===== src/rtl/multdiv_if.sv =====
// multdiv_if: start/operand/result bundle between the execute stage and the
// iterative multiply/divide unit.
//   ctrl_MULT, ctrl_DIV            one-cycle start pulses (multiply wins if both)
//   data_operandA, data_operandB   32-bit two's complement operands
//   data_result                    product low word or quotient
//   data_exception                 overflow / divide-by-zero flag
//   data_resultRDY                 one-cycle pulse, result and exception valid
// master: the requester (pipeline / testbench); slave: the multdiv unit.
interface multdiv_if;
    logic        ctrl_MULT;
    logic        ctrl_DIV;
    logic [31:0] data_operandA;
    logic [31:0] data_operandB;
    logic [31:0] data_result;
    logic        data_exception;
    logic        data_resultRDY;

    modport master (
        output ctrl_MULT, ctrl_DIV, data_operandA, data_operandB,
        input  data_result, data_exception, data_resultRDY
    );

    modport slave (
        input  ctrl_MULT, ctrl_DIV, data_operandA, data_operandB,
        output data_result, data_exception, data_resultRDY
    );
endinterface


===== src/rtl/multdiv.sv =====
// multdiv: iterative signed 32-bit multiply/divide unit, one shift step per cycle.
//   clock   rising-edge clock
//   reset   asynchronous, active-high
//   bus     multdiv_if.slave: start pulses, operands, result/exception/ready
// Optional feature macro MULTDIV_BOOTH_EN: radix-4 Booth multiply, 16 steps on
// signed operands. Undefined: radix-2 shift-add on magnitudes, MULT_CYCLES steps.
// Divide is restoring division on magnitudes in either build.
module multdiv #(
    parameter int MULT_CYCLES = 32,
    parameter int DIV_CYCLES  = 32
) (
    input  logic     clock,
    input  logic     reset,
    multdiv_if.slave bus
);
`ifdef MULTDIV_BOOTH_EN
    localparam int MULT_STEPS = 16;
    // Two guard bits absorb +/-2A partial products on signed operands.
    localparam int HI_W = 34;
`else
    localparam int MULT_STEPS = MULT_CYCLES;
    localparam int HI_W = 32;
`endif
    localparam logic [5:0] MULT_LAST = 6'(MULT_STEPS);
    localparam logic [5:0] DIV_LAST  = 6'(DIV_CYCLES);

    typedef enum logic [1:0] {IDLE, MULT, DIV, DONE} state_t;

    state_t                  state, state_nx;
    logic [5:0]              cnt;
    logic signed [HI_W-1:0]  hi;
    logic [31:0]             lo;
    logic [31:0]             opnd;
    logic                    neg;
    logic [31:0]             result_q;
    logic                    exc_q;
`ifdef MULTDIV_BOOTH_EN
    logic                    lo_x;
`endif

    function automatic logic [31:0] mag32(input logic signed [31:0] v);
        // |0x80000000| is 0x80000000, which is still correct as unsigned.
        return v[31] ? 32'(-v) : 32'(v);
    endfunction

    function automatic logic [63:0] apply_sign(input logic [63:0] m, input logic n);
        return n ? -m : m;
    endfunction

    function automatic logic mul_ovf(input logic [63:0] p);
        return !((&p[63:31]) || !(|p[63:31]));
    endfunction

    logic start, mult_last, div_last;
    assign start     = bus.ctrl_MULT | bus.ctrl_DIV;
    assign mult_last = (cnt == MULT_LAST);
    assign div_last  = (cnt == DIV_LAST);

    // Multiply step and final product
    logic [63:0] prod;
`ifdef MULTDIV_BOOTH_EN
    logic signed [HI_W-1:0] a_ext, pp, bsum;
    assign a_ext = signed'({{2{opnd[31]}}, opnd});
    always_comb begin
        pp = '0;
        case ({lo[1:0], lo_x})
            3'b001, 3'b010: pp = a_ext;
            3'b011:         pp = a_ext <<< 1;
            3'b100:         pp = -(a_ext <<< 1);
            3'b101, 3'b110: pp = -a_ext;
            default:        pp = '0;
        endcase
    end
    assign bsum = hi + pp;
    assign prod = {hi[31:0], lo};
`else
    logic [32:0] add_sum;
    assign add_sum = {1'b0, hi} + (lo[0] ? {1'b0, opnd} : 33'd0);
    assign prod    = apply_sign({hi, lo}, neg);
`endif

    // Divide step: remainder in hi, dividend shifting out of lo, quotient in.
    logic [32:0] div_shift, div_diff;
    logic [31:0] quot;
    logic        div_zero;
    assign div_shift = {hi[31:0], lo[31]};
    assign div_diff  = div_shift - {1'b0, opnd};
    assign quot      = neg ? -lo : lo;
    assign div_zero  = (opnd == 32'd0);

    always_ff @(posedge clock or posedge reset) begin
        if (reset) state <= IDLE;
        else       state <= state_nx;
    end

    always_comb begin
        state_nx = state;
        if (bus.ctrl_MULT)     state_nx = MULT;
        else if (bus.ctrl_DIV) state_nx = DIV;
        else begin
            case (state)
                MULT:    if (mult_last) state_nx = DONE;
                DIV:     if (div_last)  state_nx = DONE;
                DONE:    state_nx = IDLE;
                default: state_nx = IDLE;
            endcase
        end
    end

    always_ff @(posedge clock or posedge reset) begin
        if (reset) begin
            cnt      <= '0;
            hi       <= '0;
            lo       <= '0;
            opnd     <= '0;
            neg      <= 1'b0;
            result_q <= '0;
            exc_q    <= 1'b0;
`ifdef MULTDIV_BOOTH_EN
            lo_x     <= 1'b0;
`endif
        end else if (start) begin
            cnt <= '0;
            hi  <= '0;
            neg <= bus.data_operandA[31] ^ bus.data_operandB[31];
            if (bus.ctrl_MULT) begin
`ifdef MULTDIV_BOOTH_EN
                opnd <= bus.data_operandA;
                lo   <= bus.data_operandB;
                lo_x <= 1'b0;
`else
                opnd <= mag32(bus.data_operandA);
                lo   <= mag32(bus.data_operandB);
`endif
            end else begin
                opnd <= mag32(bus.data_operandB);
                lo   <= mag32(bus.data_operandA);
            end
        end else begin
            case (state)
                MULT: begin
                    if (mult_last) begin
                        result_q <= prod[31:0];
                        exc_q    <= mul_ovf(prod);
                    end else begin
                        cnt <= cnt + 6'd1;
`ifdef MULTDIV_BOOTH_EN
                        hi   <= {{2{bsum[HI_W-1]}}, bsum[HI_W-1:2]};
                        lo   <= {bsum[1:0], lo[31:2]};
                        lo_x <= lo[1];
`else
                        hi <= add_sum[32:1];
                        lo <= {add_sum[0], lo[31:1]};
`endif
                    end
                end
                DIV: begin
                    if (div_last) begin
                        // Magnitude quotient >= 2^31 with a positive sign is
                        // only reachable as 0x80000000 / -1.
                        result_q <= div_zero ? 32'd0 : quot;
                        exc_q    <= div_zero | (~neg & lo[31]);
                    end else begin
                        cnt <= cnt + 6'd1;
                        if (!div_diff[32]) begin
                            hi <= HI_W'(div_diff[31:0]);
                            lo <= {lo[30:0], 1'b1};
                        end else begin
                            hi <= HI_W'(div_shift[31:0]);
                            lo <= {lo[30:0], 1'b0};
                        end
                    end
                end
                default: ;
            endcase
        end
    end

    assign bus.data_result    = result_q;
    assign bus.data_exception = exc_q;
    assign bus.data_resultRDY = (state == DONE);
endmodule

===== src/flat_wrapper.sv =====
// flat-port wrapper written by rule: the top's interface ports become plain ports
module multdiv_flat 
#(
    parameter int MULT_CYCLES = 32,
    parameter int DIV_CYCLES  = 32
)
  (clock, reset, bus_ctrl_MULT, bus_ctrl_DIV, bus_data_operandA, bus_data_operandB, bus_data_result, bus_data_exception, bus_data_resultRDY);
  multdiv_if bus_i ();
  input  logic clock;
  input  logic reset;
  input wire logic [$bits(bus_i.ctrl_MULT)-1:0] bus_ctrl_MULT;
  input wire logic [$bits(bus_i.ctrl_DIV)-1:0] bus_ctrl_DIV;
  input wire logic [$bits(bus_i.data_operandA)-1:0] bus_data_operandA;
  input wire logic [$bits(bus_i.data_operandB)-1:0] bus_data_operandB;
  output wire logic [$bits(bus_i.data_result)-1:0] bus_data_result;
  output wire logic [$bits(bus_i.data_exception)-1:0] bus_data_exception;
  output wire logic [$bits(bus_i.data_resultRDY)-1:0] bus_data_resultRDY;
  assign bus_i.ctrl_MULT = bus_ctrl_MULT;
  assign bus_i.ctrl_DIV = bus_ctrl_DIV;
  assign bus_i.data_operandA = bus_data_operandA;
  assign bus_i.data_operandB = bus_data_operandB;
  assign bus_data_result = bus_i.data_result;
  assign bus_data_exception = bus_i.data_exception;
  assign bus_data_resultRDY = bus_i.data_resultRDY;
  multdiv #(.MULT_CYCLES(MULT_CYCLES), .DIV_CYCLES(DIV_CYCLES)) u_core (.clock(clock), .reset(reset), .bus(bus_i));
endmodule

===== config.mk =====
export PLATFORM = asap7
export DESIGN_NAME = multdiv_flat
export DESIGN_NICKNAME = d
export VERILOG_FILES = /design/src/rtl/multdiv_if.sv /design/src/rtl/multdiv.sv /design/src/flat_wrapper.sv
export SDC_FILE = /design/constraint.sdc
export NUM_CORES = 1
export LEC_CHECK = 0
export BUFFER_PORTS_ARGS = -buffer_cell BUFx2_ASAP7_75t_R
export CAP_MARGIN = 20
export CORE_MARGIN = 2.5
export CORE_UTILIZATION = 25
export CORNER = TC
export DETAILED_ROUTE_END_ITERATION = 8
export GPL_TIMING_DRIVEN = 1
export PLACE_DENSITY = 0.4
export RECOVER_POWER = 25
export SLEW_MARGIN = 15
export SYNTH_ARGS = -nofsm -noshare
export SYNTH_HDL_FRONTEND = slang
export SYNTH_SLANG_ARGS = --single-unit

===== constraint.sdc =====
# times in ps, capacitances in fF
create_clock -name clock -period 746 [get_ports clock]
set_input_delay 74.6 -clock clock [delete_from_list [all_inputs] [get_ports clock]]
set_output_delay 74.6 -clock clock [all_outputs]
set_load 1 [all_outputs]

# Word-level counts from Yosys, hierarchy flattened
# Index checks and enable logic that the tools add are counted.
[word_totals]
regBits = 138
inputBits = 68
output_inout_bits = 34
word_cells = 75
[op_classes]
addsub = 7
eq_ne = 10
mux = 31
n_bitwise = 6
reduce_logical = 13
[ops]
columns = ["op", "count"]
rows = [
  ["two-way mux 32 bit", 16],
  ["one-hot mux 32 bit (2 select lines)", 3],
  ["negator 32 bit", 3],
  ["two-way mux 64 bit", 1],
  ["negator 64 bit", 1],
  ["adder 32 x 33 -> 33 bit", 1],
  ["AND reduction 33 bit", 1],
  ["OR reduction 33 bit", 1],
  ["subtractor 33 x 32 -> 33 bit", 1],
  ["zero test 32 bit", 1],
  ["two-way mux 6 bit", 3],
  ["two-way mux 2 bit", 4],
  ["adder 6 x 1 -> 6 bit (second input constant)", 1],
  ["equality test 6 bit (second input constant)", 1],
  ["!= test 2 x 1 -> 1 bit (second input constant)", 3],
  ["!= test 3 x 2 -> 1 bit (second input constant)", 2],
  ["equality test 2 bit (second input constant)", 2],
  ["!= test 4 x 1 -> 1 bit (second input constant)", 1],
  ["AND reduction 4 bit", 1],
  ["nonzero test 2 bit", 2],
  ["two-way mux 1 bit", 3],
  ["AND reduction 3 bit", 1],
  ["nonzero test 3 bit", 1],
  ["equality test 2 x 1 -> 1 bit (second input constant)", 1],
  ["9 further kinds", 12],
]

# Logic depth before layout (Yosys ltp)
# Gate-level depths: netlist of the first run.
[depth]
ltp_word = 8
depth_mapped = 17

# Worst setup path after synthesis of the first run
# OpenSTA, ideal clock, no wires.
[synth_path]
path_kind = "register to register"
start = "register u_core.lo[0]"
end = "register u_core.hi[15]"
setup_time_ps = 19.2
t_arrival_ps = 628.2
required_time_ps = 726.8
setup_slack_ps = 98.6
path_stages_with_launch = 18
path_buffers = 6
period_less_slack_ps = 647.4
path_cell_list = "DFFASRHQNx1 BUFx2 BUFx3 BUFx2 BUFx2 BUFx2 BUFx2 OR2x2 FAx1 OA211x2 OR3x1 AO21x1 AO222x2 AO32x1 AO21x1 XOR2x2 AO32x1 OA31x2"
[synth_between]
elab_chain_len = 5
[synth_lines]
columns = ["element", "line", "rtl"]
rows = [
  ["from (decl)", "multdiv.sv:32", "logic [31:0] lo;"],
  ["from (signal assigned)", "multdiv.sv:133", "lo <= mag32(bus.data_operandB);"],
  ["from (signal assigned)", "multdiv.sv:137", "lo <= mag32(bus.data_operandA);"],
  ["from (signal assigned)", "multdiv.sv:153", "lo <= {add_sum[0], lo[31:1]};"],
  ["two-way mux 32 bit", "multdiv.sv:78", "assign add_sum = {1'b0, hi} + (lo[0] ? {1'b0, opnd} : 33'd0);"],
  ["adder 32 x 33 -> 33 bit", "multdiv.sv:78", ""],
  ["two-way mux 32 bit", "multdiv.sv:142", "if (mult_last) begin"],
  ["one-hot mux 32 bit (2 select lines)", "multdiv.sv:140", "case (state)"],
  ["two-way mux 32 bit", "multdiv.sv:122", "end else if (start) begin"],
  ["to (signal assigned)", "multdiv.sv:152", "hi <= add_sum[32:1];"],
  ["to (signal assigned)", "multdiv.sv:166", "hi <= HI_W'(div_diff[31:0]);"],
  ["to (signal assigned)", "multdiv.sv:169", "hi <= HI_W'(div_shift[31:0]);"],
  ["to (decl)", "multdiv.sv:31", "logic signed [HI_W-1:0] hi;"],
]
# No other way between the ends. The select of a mux whose other input is x is not followed.
# A chain may end at the register's enable or synchronous reset.

# Worst setup path after layout of the first run
[layout_path]
start = "register u_core.hi[10]"
end = "register u_core.hi[29]"
[layout_between]
elab_chain_len = 5
elab_cells_between_ends = 7
classes_between = "2 x add/sub; 5 x mux"
[layout_lines]
columns = ["element", "line", "rtl"]
rows = [
  ["subtractor 33 x 32 -> 33 bit", "multdiv.sv:87", "assign div_diff = div_shift - {1'b0, opnd};"],
  ["two-way mux 32 bit", "multdiv.sv:165", "if (!div_diff[32]) begin"],
  ["two-way mux 32 bit", "multdiv.sv:158", "if (div_last) begin"],
  ["one-hot mux 32 bit (2 select lines) (*)", "multdiv.sv:140", ""],
  ["two-way mux 32 bit (*)", "multdiv.sv:122", ""],
]
# Mark *: on every way between the ends. The rest lies on a longest branch, timed or not. The select of a mux whose other input is x is not followed.

==> run summary, run 1 <==
status = finished, violations left
failing checks = capacitance limit, slew limit
Lkg Pwr = 206 nW
HP Class = input pin to flop
Layout Area Growth over Synthesis = 9.31%
die height = 36.2 µm
largest net degree at the start of global routing = 81
final hold vios = 0
global-route wire length before repair = 12,100 µm
Ys Warns = 1
Final Util = 27.8%
wl on M2 = 3700 µm
Synth top area share = 21.5%
CP Cell Sequence = INVx1 -> AO22x1 -> AO32x1 -> AND2x2 -> OA31x2 -> OR4x1 -> NAND3x1 -> BUFx3 -> AND4x1 -> OA31x2 -> OA31x2
final worst slack = 161 ps
Slew Viols, Final = 60
Routed Antenna Nets = 0
GRT overflow = 0
DR vias = 20,544
First-pass DRT Iterations = 5
RSZ-0062 raised after global routing = no
vias in the first global route = 17,487
setup TNS = 0 ps
Wirelength per Cell = 3.63 µm
worst rel slew slack = -78.5%
critical path's slowest cell = DFFASRHQNx1
Routability Congestion = 0.598
VDD IR-drop max = 0.00219 V
post-synth top area cell = DFFASRHQNx1
Worst-path clk slew = 15 ps
setup violators final = 0
Final period util = 78.4%
ys flop type = DFFASRHQNx1
HPWL Detailed = 6650 µm
Worst Hold Endpoint = u_core.opnd[31]
Clock Sinks = 138
cell area after synthesis = 243 µm²
synth unique cells = 39
reg2reg setup slack = 161 ps
Post-Place Worst Slack = 173 ps
Clock Tree Root = BUFx8
Worst EP required = 807 ps
CP Launch Type = flop
final-stage net count = 2,173
setup bufs post-CTS = 0
CP endpoint kind = flop
post-synthesis sequential area ratio = 21.5%
Slew @ Worst Pin = 571 ps
M3 wire len = 4130 µm
reg2reg path depth = 11
PostCTS Resize Cnt = 0
flip-flop and latch area = 52.3 µm²
Ports = 102
worst-skew pair later-pin latency = 89 ps
IO Port Bufs = 101
H-tree depth = 4
# diodes = 0
proportion of layout cells with a drive suffix above 1 = 39.5%
Initial Util = 25.4%
CTS Hold Bufs = 0
DRC errors left = 0
Worst Path Arrival = 646 ps
crit-path max FO = 13
Hold Path Stages = 3
post-layout min period = 585 ps
routed wl M4 = 728 µm
wirelength, routed = 8720 µm
cts bufs inserted = 17
FF+latch count, synth = 138
Total GRT Usage = 7.71%
startpoint of the lowest-slack hold path = bus_data_operandA[30]
TritonCTS clock tree = built
multi-input logic area = 173 µm²
critical path class = flop to flop
Synth async-reset ratio = 100%
clock buffer depth = 2
# fillers = 4,472
Synth area leaders = DFFASRHQNx1, XNOR2x2, AO21x1
max incr delay on CP = 111 ps
die area = 1310 µm²
post-synthesis cell count = 1,975
FMAX = 1710 MHz
Crit Reg-Reg Endpoint = u_core.hi[29]
most used cell, CP = OA31x2
Core Box Area = 957 µm²
Fin Clk Skew = 10.9 ps
FP Rows = 114
launch point of the worst reg-to-reg path = u_core.hi[10]
Die X = 36.2 µm
Mapped Avg Cell Area = 0.123 µm²
pwr/cell area = 3580 nW/µm²
Starting DRT DRC Count = 576
Max Cap Violations = 1
post-DR vias/cell = 8.55
## sequential cells by signal, summed over array words and instances, names as in the netlist
| name | count |
|---|---|
| u_core.state | 2 |
| u_core.hi | 32 |
| u_core.bus.data_exception | 1 |
| u_core.bus.data_result | 32 |
| u_core.lo | 32 |
| u_core.opnd | 32 |
| u_core.neg | 1 |
| u_core.cnt | 6 |
## worst max-delay path: cells and delay by family (launching register included)
kind / cells / cell delay [ps]
and+or+nand+nor: 4 / 172
AOI/OAI and AO/OA: 5 / 167
DFF: 1 / 111
buffers and inverters: 2 / 102
## per-stage QoR
step,power [mW],hold WS (ps),area (µm²),instances
after floorplan,0.565,55.1,249,2112
after global placement,0.636,58.6,256,2368
after detailed placement,0.634,58.4,256,2368
after CTS,0.953,7.27,266,2400
after global routing,0.981,18.8,266,2402
final,0.952,23.0,266,2402
## layout by cell type, fill, tap and decap left out, drive strengths merged, types with 28 or more instances in the layout
master,synthesis,layout
AND3,85,85
OAI21,28,28
MAJ,31,31
AO32,33,33
OR2,50,50
TIEHI,1,138
XOR2,61,61
AND5,31,31
NOR2,65,65
OR3,66,66
INV,138,142
AND2,149,149
AND4,71,71
XNOR2,181,181
OA211,78,78
DFFASRHQN,138,138
AO22,58,58
OA21,81,81
NAND2,105,105
AO21,210,210
AOI21,28,28
BUF,161,150
## routing by layer
layer  share of wire [%]  GRT usage, %  up-vias
M7                     0             0        -
M6                     0             0        0
M5                   1.9          1.36        0
M4                   8.3          2.48      129
M3                    47          15.2     1183
M2                    42          18.4    12046
M1                     -             -     7186
## power by group
part / leakage (nW) / internal, mW / switching, mW
Clock: 11.5 / 0.172 / 0.146
Sequential: 22.0 / 0.172 / 0.0527
Combinational: 172 / 0.208 / 0.201
## final cells by class
type                       instances  area share (%)
tap                              286            3.14
inverter                         138            2.28
timing repair buffer             133            3.96
clock inverter                    15            1.58
clock buffer                      17            2.00
sequential                       138            19.7
tie                              138            2.27
multi-input combinational       1537            65.1
## logic make-up after synthesis
| logic type | after synthesis | share of synthesized area [%] |
|---|---|---|
| compound gates | 598 | 28.1 |
| xor+xnor | 242 | 16.0 |
| fa+ha+maj | 33 | 1.84 |
| buf+inv | 299 | 7.32 |
| flops | 138 | 21.5 |
| other cells | 1 | 0.0180 |
| simple gates | 664 | 25.2 |
## worst max-delay path by stage
stage | from | end | slack (ps) | cells past startpoint
2_1_floorplan | u_core.lo[0] | u_core.hi[15] | 99 | 17
3_3_place_gp | u_core.hi[1] | u_core.hi[29] | 176 | 11
6_report | u_core.hi[10] | u_core.hi[29] | 161 | 11
3_5_place_dp | u_core.hi[10] | u_core.hi[18] | 173 | 10
4_1_cts | u_core.hi[10] | u_core.hi[18] | 164 | 10
5_1_grt | u_core.hi[10] | u_core.hi[18] | 149 | 10
## cells in the mapped netlist (20+ instances only)
library cell,number
AO21x1,210
XNOR2x2,181
BUFx2,159
AND2x2,149
DFFASRHQNx1,138
INVx1,138
NAND2x1,105
AND3x1,85
OA21x2,81
OA211x2,78
AND4x1,71
OR3x1,66
NOR2x1,65
XOR2x2,61
AO22x1,58
OR2x2,50
AO32x1,33
AND5x1,31
MAJx2,31
AOI21x1,28
OAI21x1,28
AO221x1,23
OR4x1,20
Power figures use the tool's default switching activity.
==> inputs of run 2 (changes only) <==
--- a/config.mk
+++ b/config.mk
@@ -12,7 +12,7 @@
 export CORNER = TC
 export DETAILED_ROUTE_END_ITERATION = 8
 export GPL_TIMING_DRIVEN = 1
-export PLACE_DENSITY = 0.4
+export PLACE_DENSITY = 0.41
 export RECOVER_POWER = 25
 export SLEW_MARGIN = 15
 export SYNTH_ARGS = -nofsm -noshare
==> constraint.sdc (replaced) <==
# times in ps, capacitances in fF
create_clock -name clock -period 500 [get_ports clock]
set_input_delay 50 -clock clock [delete_from_list [all_inputs] [get_ports clock]]
set_output_delay 50 -clock clock [all_outputs]
set_load 1 [all_outputs]
==> run 2 against run 1 <==
Net effect: critical endpoint is now u_core.hi[27]; clock skew is 3.6 ps lower; maximum frequency grew 18%; design area is 5.1% higher; non-clock buffer count increased by 163; the run now ends clean; count of clock-buffer cells in the layout up 3; largest cell class unchanged; sequential share of layout area down 0.95 points; clock power grew 34%; sequential cell count unchanged.
==> run summary, run 2 (synthesis results as in run 1) <==
# fillers = 4,516 (+0.98%)
placed cells = 2,511 (+6.0%)
Routability Congestion = 0.598 (-0.12%)
Final Util = 29.2% (+1.4 points)
Clock Sinks = 138 (unchanged)
critical path class = flop to flop
wirelength, routed = 9010 µm (+3.3%)
H-tree depth = 4 (unchanged)
clock power share = 29.7% (-3.7 points)
Int Power = 0.863 mW (+56%)
final worst slack = 5.75 ps (-155 ps)
clock buffer depth = 2 (unchanged)
DR vias = 21,445 (+4.4%)
die area = 1310 µm² (unchanged)
largest net degree at the start of global routing = 71 (-12%)
Routed Antenna Nets = 0 (unchanged)
Initial Util = 25.4% (unchanged)
IO Port Bufs = 101 (unchanged)
pwr/cell area = 5130 nW/µm² (+43%)
Ports = 102 (unchanged)
Slew Viols, Final = 0 (-100%)
global-route wire length before repair = 12,400 µm (+2.9%)
Layout Area Growth over Synthesis = 14.9%
Worst Path Arrival = 557 ps (-89 ps)
die height = 36.2 µm (unchanged)
VDD IR-drop max = 0.00341 V (+56%)
Worst Hold Endpoint = u_core.opnd[11]
First-pass DRT Iterations = 4 (-1)
Wirelength per Cell = 3.51 µm (-3.2%)
Lkg Pwr = 230 nW (+12%)
Total GRT Usage = 7.97% (+0.26 points)
CP endpoint kind = flop
Core Box Area = 957 µm² (unchanged)
GRT overflow = 0 (unchanged)
crit-path max FO = 37 (+24)
Starting DRT DRC Count = 526 (-8.7%)
cts bufs inserted = 17 (unchanged)
CP Launch Type = flop
final-stage net count = 2,336 (+7.5%)
TritonCTS clock tree = built
Final period util = 98.9% (+20 points)
Sequential Power Share = 20.5% (-3.1 points)
# diodes = 0 (unchanged)
Slew @ Worst Pin = 290 ps (-281 ps)
Worst-path clk slew = 14 ps (about the same)
Fin Clk Skew = 7.30 ps (-3.59 ps)
Hold Path Stages = 3 (unchanged)
worst rel slew slack = 9.29% (+88 points)
HP Class = input pin to flop
final hold vios = 0 (unchanged)
Switch Pwr = 0.570 mW (+42%)
Post-Place Worst Slack = 5.96 ps (-167 ps)
Clock Tree Root = BUFx8
FP Rows = 114 (unchanged)
setup TNS = 0 ps (unchanged)
startpoint of the lowest-slack hold path = bus_data_operandA[11]
Die X = 36.2 µm (unchanged)
FMAX = 2020 MHz (+18%)
post-layout min period = 494 ps (-90.7 ps)
vias in the first global route = 18,134 (+3.7%)
most frequent cells in the layout = AO21x1, XNOR2x2, BUFx3
reg2reg path depth = 13 (+2)
worst-skew pair later-pin latency = 85 ps (-4 ps)
commonest non-fill, non-tap cell in the layout = AO21x1
Max Cap Violations = 0 (-1)
DRC errors left = 0 (unchanged)
reg2reg setup slack = 6 ps (-155 ps)
status = complete, no violations
Hold Slack = 7.18 ps (-15.8 ps)
share of total power in combinational logic = 49.8% (+6.8 points)
Worst EP required = 563 ps (-244 ps)
Crit Reg-Reg Endpoint = u_core.hi[27]
Sw Share = 39.8% (-2.3 points)
proportion of layout cells with a drive suffix above 1 = 44.2% (+4.8 points)
HPWL Detailed = 7220 µm (+8.6%)
setup violators final = 0 (unchanged)
launch point of the worst reg-to-reg path = u_core.lo[0]
final cell count without fillers = 2,564 (+6.7%)
post-DR vias/cell = 8.36 (-2.2%)
==> run 2: power groups by stage <==
| stage | combinational (mW) | clock (mW) | sequential [mW] |
|---|---|---|---|
| floorplan | 0.568 | 0 | 0.281 |
| global placement | 0.698 | 0 | 0.298 |
| detailed placement | 0.697 | 0 | 0.298 |
| CTS | 0.699 | 0.433 | 0.293 |
| global route | 0.741 | 0.445 | 0.295 |
| finish | 0.714 | 0.426 | 0.294 |
==> run 2: worst max-delay path: stages, from the launching register on <==
cell	delay [ps]
DFFASRHQNx1	69
BUFx6f	29
BUFx12f	23
BUFx12f	40
NOR2x1	13
XNOR2x2	42
AND2x2	28
AND2x2	21
AO221x1	27
AO21x1	28
AO221x1	36
XOR2x2	35
AO21x1	20
OA31x2	26
==> run 2: metal layers <==
| layer | routed length, µm | global-route usage (%) | up-vias |
|---|---|---|---|
| M7 | 0 | 0 | - |
| M6 | 0 | 0 | 0 |
| M5 | 144 | 1.19 | 0 |
| M4 | 706 | 2.28 | 122 |
| M3 | 4260 | 15.6 | 1257 |
| M2 | 3900 | 19.5 | 12556 |
| M1 | - | - | 7510 |
==> run 2: final cells by class <==
| type | instances | area (µm²) | area share [%] |
|---|---|---|---|
| timing repair buffer | 296 | 25.7 | 9.20 |
| tie | 138 | 6.04 | 2.16 |
| clock inverter | 11 | 1.49 | 0.532 |
| tap | 286 | 8.34 | 2.98 |
| inverter | 138 | 6.05 | 2.17 |
| sequential | 138 | 52.3 | 18.7 |
| clock buffer | 20 | 5.66 | 2.02 |
| multi-input combinational | 1537 | 174 | 62.2 |
==> run 2: worst max path at each step <==
stage                               from                         to  slack [ps]  depth (start not counted)
after floorplan             u_core.lo[0]              u_core.hi[15]         -45                         17
after global placement    u_core.opnd[0]              u_core.hi[17]           5                         13
after detailed placement  u_core.opnd[0]              u_core.hi[17]           6                         13
after CTS                  u_core.lo[10]  u_core.bus.data_exception           8                         10
after global routing        u_core.lo[0]              u_core.hi[27]        -0.3                         13
final                       u_core.lo[0]              u_core.hi[27]           6                         13
==> run 2: through the flow <==
step	area, µm²	power (mW)
4_1_cts	277	1.42
2_1_floorplan	250	0.849
3_3_place_gp	269	0.995
3_5_place_dp	269	0.994
5_1_grt	279	1.48
6_report	279	1.43
==> run 2: timing repair <==
action | 4_1_cts | 5_1_grt
hold endpoints to repair | 9 | 6
cloned | 0 | 1
gates resized for setup | 1 | 16
setup endpoints to repair | 1 | 9
hold buffers | 3 | 1
pin swaps | 0 | 8
setup buffers | 0 | 16
==> inputs of run 3 (changes only) <==
--- a/config.mk
+++ b/config.mk
@@ -14,6 +14,7 @@
 export GPL_TIMING_DRIVEN = 1
 export PLACE_DENSITY = 0.41
 export RECOVER_POWER = 25
+export SETUP_SLACK_MARGIN = 30.0
 export SLEW_MARGIN = 15
 export SYNTH_ARGS = -nofsm -noshare
 export SYNTH_HDL_FRONTEND = slang
==> run 3 against run 2 <==
Net effect: the run now ends with capacitance limit, slew limit unresolved; via count grew 0.52%; design area grew 1.8%; die area is the same; worst setup slack gained 1.1 ps; worst hold slack gained 8.0 ps; register-to-register slack is essentially flat; count of clock-buffer cells in the layout grew 3; non-clock buffer count grew 27; clock skew shrank 0.13 ps; maximum frequency grew 0.22%.
==> run summary, run 3 (synthesis results as in run 1) <==
status = finished, violations left
failing checks = capacitance limit, slew limit
commonest non-fill, non-tap cell in the layout = AO21x1
Routability Congestion = 0.591 (-1.1%)
Worst-path clk slew = 14 ps (about the same)
pwr/cell area = 5210 nW/µm² (+1.6%)
TritonCTS clock tree = built
most frequent cells in the layout = AO21x1, XNOR2x2, BUFx3
worst-skew pair later-pin latency = 84 ps (about the same)
HP Class = input pin to flop
Post-Place Worst Slack = 3.24 ps (-2.72 ps)
critical path class = flop to flop
wirelength, routed = 9050 µm (+0.41%)
Clock Tree Root = BUFx8
die height = 36.2 µm (unchanged)
proportion of layout cells with a drive suffix above 1 = 45.1% (+0.89 points)
H-tree depth = 4 (unchanged)
vias in the first global route = 18,105 (-0.16%)
# fillers = 4,496 (-0.44%)
flip-flop and latch area = 52.3 µm² (unchanged)
GRT overflow = 0 (unchanged)
Starting DRT DRC Count = 490 (-6.8%)
cts bufs inserted = 17 (unchanged)
worst rel slew slack = -49.9% (-59 points)
dpl cell area = 269 µm² (-0.15%)
Final Instance Area = 285 µm² (+1.8%)
First-pass DRT Iterations = 4 (unchanged)
Total GRT Usage = 7.90% (-0.073 points)
final hold vios = 0 (unchanged)
global-route wire length before repair = 12,400 µm (-0.51%)
Routed Antenna Nets = 0 (unchanged)
DR vias = 21,556 (+0.52%)
Lkg Pwr = 239 nW (+3.9%)
startpoint of the lowest-slack hold path = bus_data_operandA[30]
multi-input logic area = 175 µm² (+0.58%)
Clock Sinks = 138 (unchanged)
RSZ-0062 raised after global routing = yes
crit-path max FO = 4 (-89%)
CP endpoint kind = flop
Core Box Area = 957 µm² (unchanged)
FP Rows = 114 (unchanged)
Crit Reg-Reg Endpoint = u_core.hi[27]
Fin Clk Skew = 7.17 ps (-0.129 ps)
clock buffer depth = 2 (unchanged)
final-stage net count = 2,363 (+1.2%)
Wirelength per Cell = 3.49 µm (-0.67%)
DRC errors left = 0 (unchanged)
launch point of the worst reg-to-reg path = u_core.opnd[0]
Hold Slack = 15.2 ps (+7.99 ps)
reg2reg setup slack = 7 ps (about the same)
CP Launch Type = flop
Die X = 36.2 µm (unchanged)
Ports = 102 (unchanged)
Hold Path Stages = 4 (+1)
# diodes = 0 (unchanged)
largest net degree at the start of global routing = 64 (-9.9%)
IO Port Bufs = 101 (unchanged)
final worst slack = 6.83 ps (+1.08 ps)
die area = 1310 µm² (unchanged)
Slew Viols, Final = 113 (+113)
HPWL Detailed = 7150 µm (-0.90%)
reg2reg path depth = 13 (unchanged)
VDD IR-drop max = 0.00313 V (-8.2%)
Final period util = 98.6% (-0.22 points)
Slew @ Worst Pin = 480 ps (+189 ps)
placed cells = 2,505 (-0.24%)
post-layout min period = 493 ps (-1.08 ps)
post-DR vias/cell = 8.32 (-0.57%)
Layout Area Growth over Synthesis = 16.9%
Final Util = 29.7% (+0.53 points)
FMAX = 2030 MHz (+0.22%)
Max Cap Violations = 1 (+1)
Worst Hold Endpoint = u_core.opnd[31]
Worst Path Arrival = 555 ps (-2 ps)
setup violators final = 0 (unchanged)
Initial Util = 25.4% (unchanged)
Worst EP required = 562 ps (about the same)
final cell count without fillers = 2,592 (+1.1%)
[run 3: cell types whose count changed in the layout (fill, tap and decap cells not counted), sizes merged]
cell	before	now
BUF	316	346
CKINVDC	2	1
INV	147	146
[run 3: worst max-delay path by stage]
stage,slack [ps],depth (start not counted),startpoint,endpoint
2_1_floorplan,-44,17,u_core.lo[0],u_core.hi[15]
3_3_place_gp,4,13,u_core.opnd[0],u_core.hi[17]
3_5_place_dp,3,13,u_core.opnd[0],u_core.hi[17]
4_1_cts,21,13,u_core.opnd[0],u_core.hi[25]
5_1_grt,3,13,u_core.opnd[0],u_core.hi[27]
6_report,7,13,u_core.opnd[0],u_core.hi[27]
[run 3: final cells by class]
class / count / share of cell area [%]
multi-input cells: 1537 / 61.5
flip-flops and latches: 138 / 18.4
repair buffers: 323 / 10.4
well taps: 286 / 2.93
clock buffers: 23 / 2.19
inverters: 138 / 2.14
tie cells: 138 / 2.12
clock inverters: 9 / 0.410
[run 3: critical path, stage by stage (launching register included)]
cell and delay [ps]:
DFFASRHQNx1 61, BUFx3 23, BUFx6f 15, OR3x1 22, FAx1 32, OA211x2 42, OR3x1 38, AO21x1 31
AO222x2 51, AO21x1 32, AO221x1 38, XOR2x2 36, AO21x1 21, OA31x2 27
[run 3: repair_timing]
item	in CTS	in global routing
hold buffers	5	0
gates cloned	2	5
pin swaps	20	42
endpoints found under the hold margin	50	0
setup endpoints to repair	31	33
resized for setup	20	36
setup buffers	16	27
[run 3: where the power goes]
group | internal [mW] | switching, mW | total, mW
Sequential | 0.258 | 0.0310 | 0.289
Clock | 0.273 | 0.174 | 0.447
Combinational | 0.373 | 0.374 | 0.747
[run 3: stage by stage]
step                power (mW)  TNS, ps
floorplan                0.850     -192
global placement         0.995        0
detailed placement       0.994        0
CTS                       1.46        0
global route              1.53        0
finish                    1.48        0
[run 3: layer usage]
metal / wire (µm) / vias up / track usage (%)
M1: - / 7564 / -
M2: 3850 / 12557 / 19.2
M3: 4300 / 1329 / 15.5
M4: 775 / 106 / 2.43
M5: 121 / 0 / 1.13
M6: 0 / 0 / 0
M7: 0 / - / 0
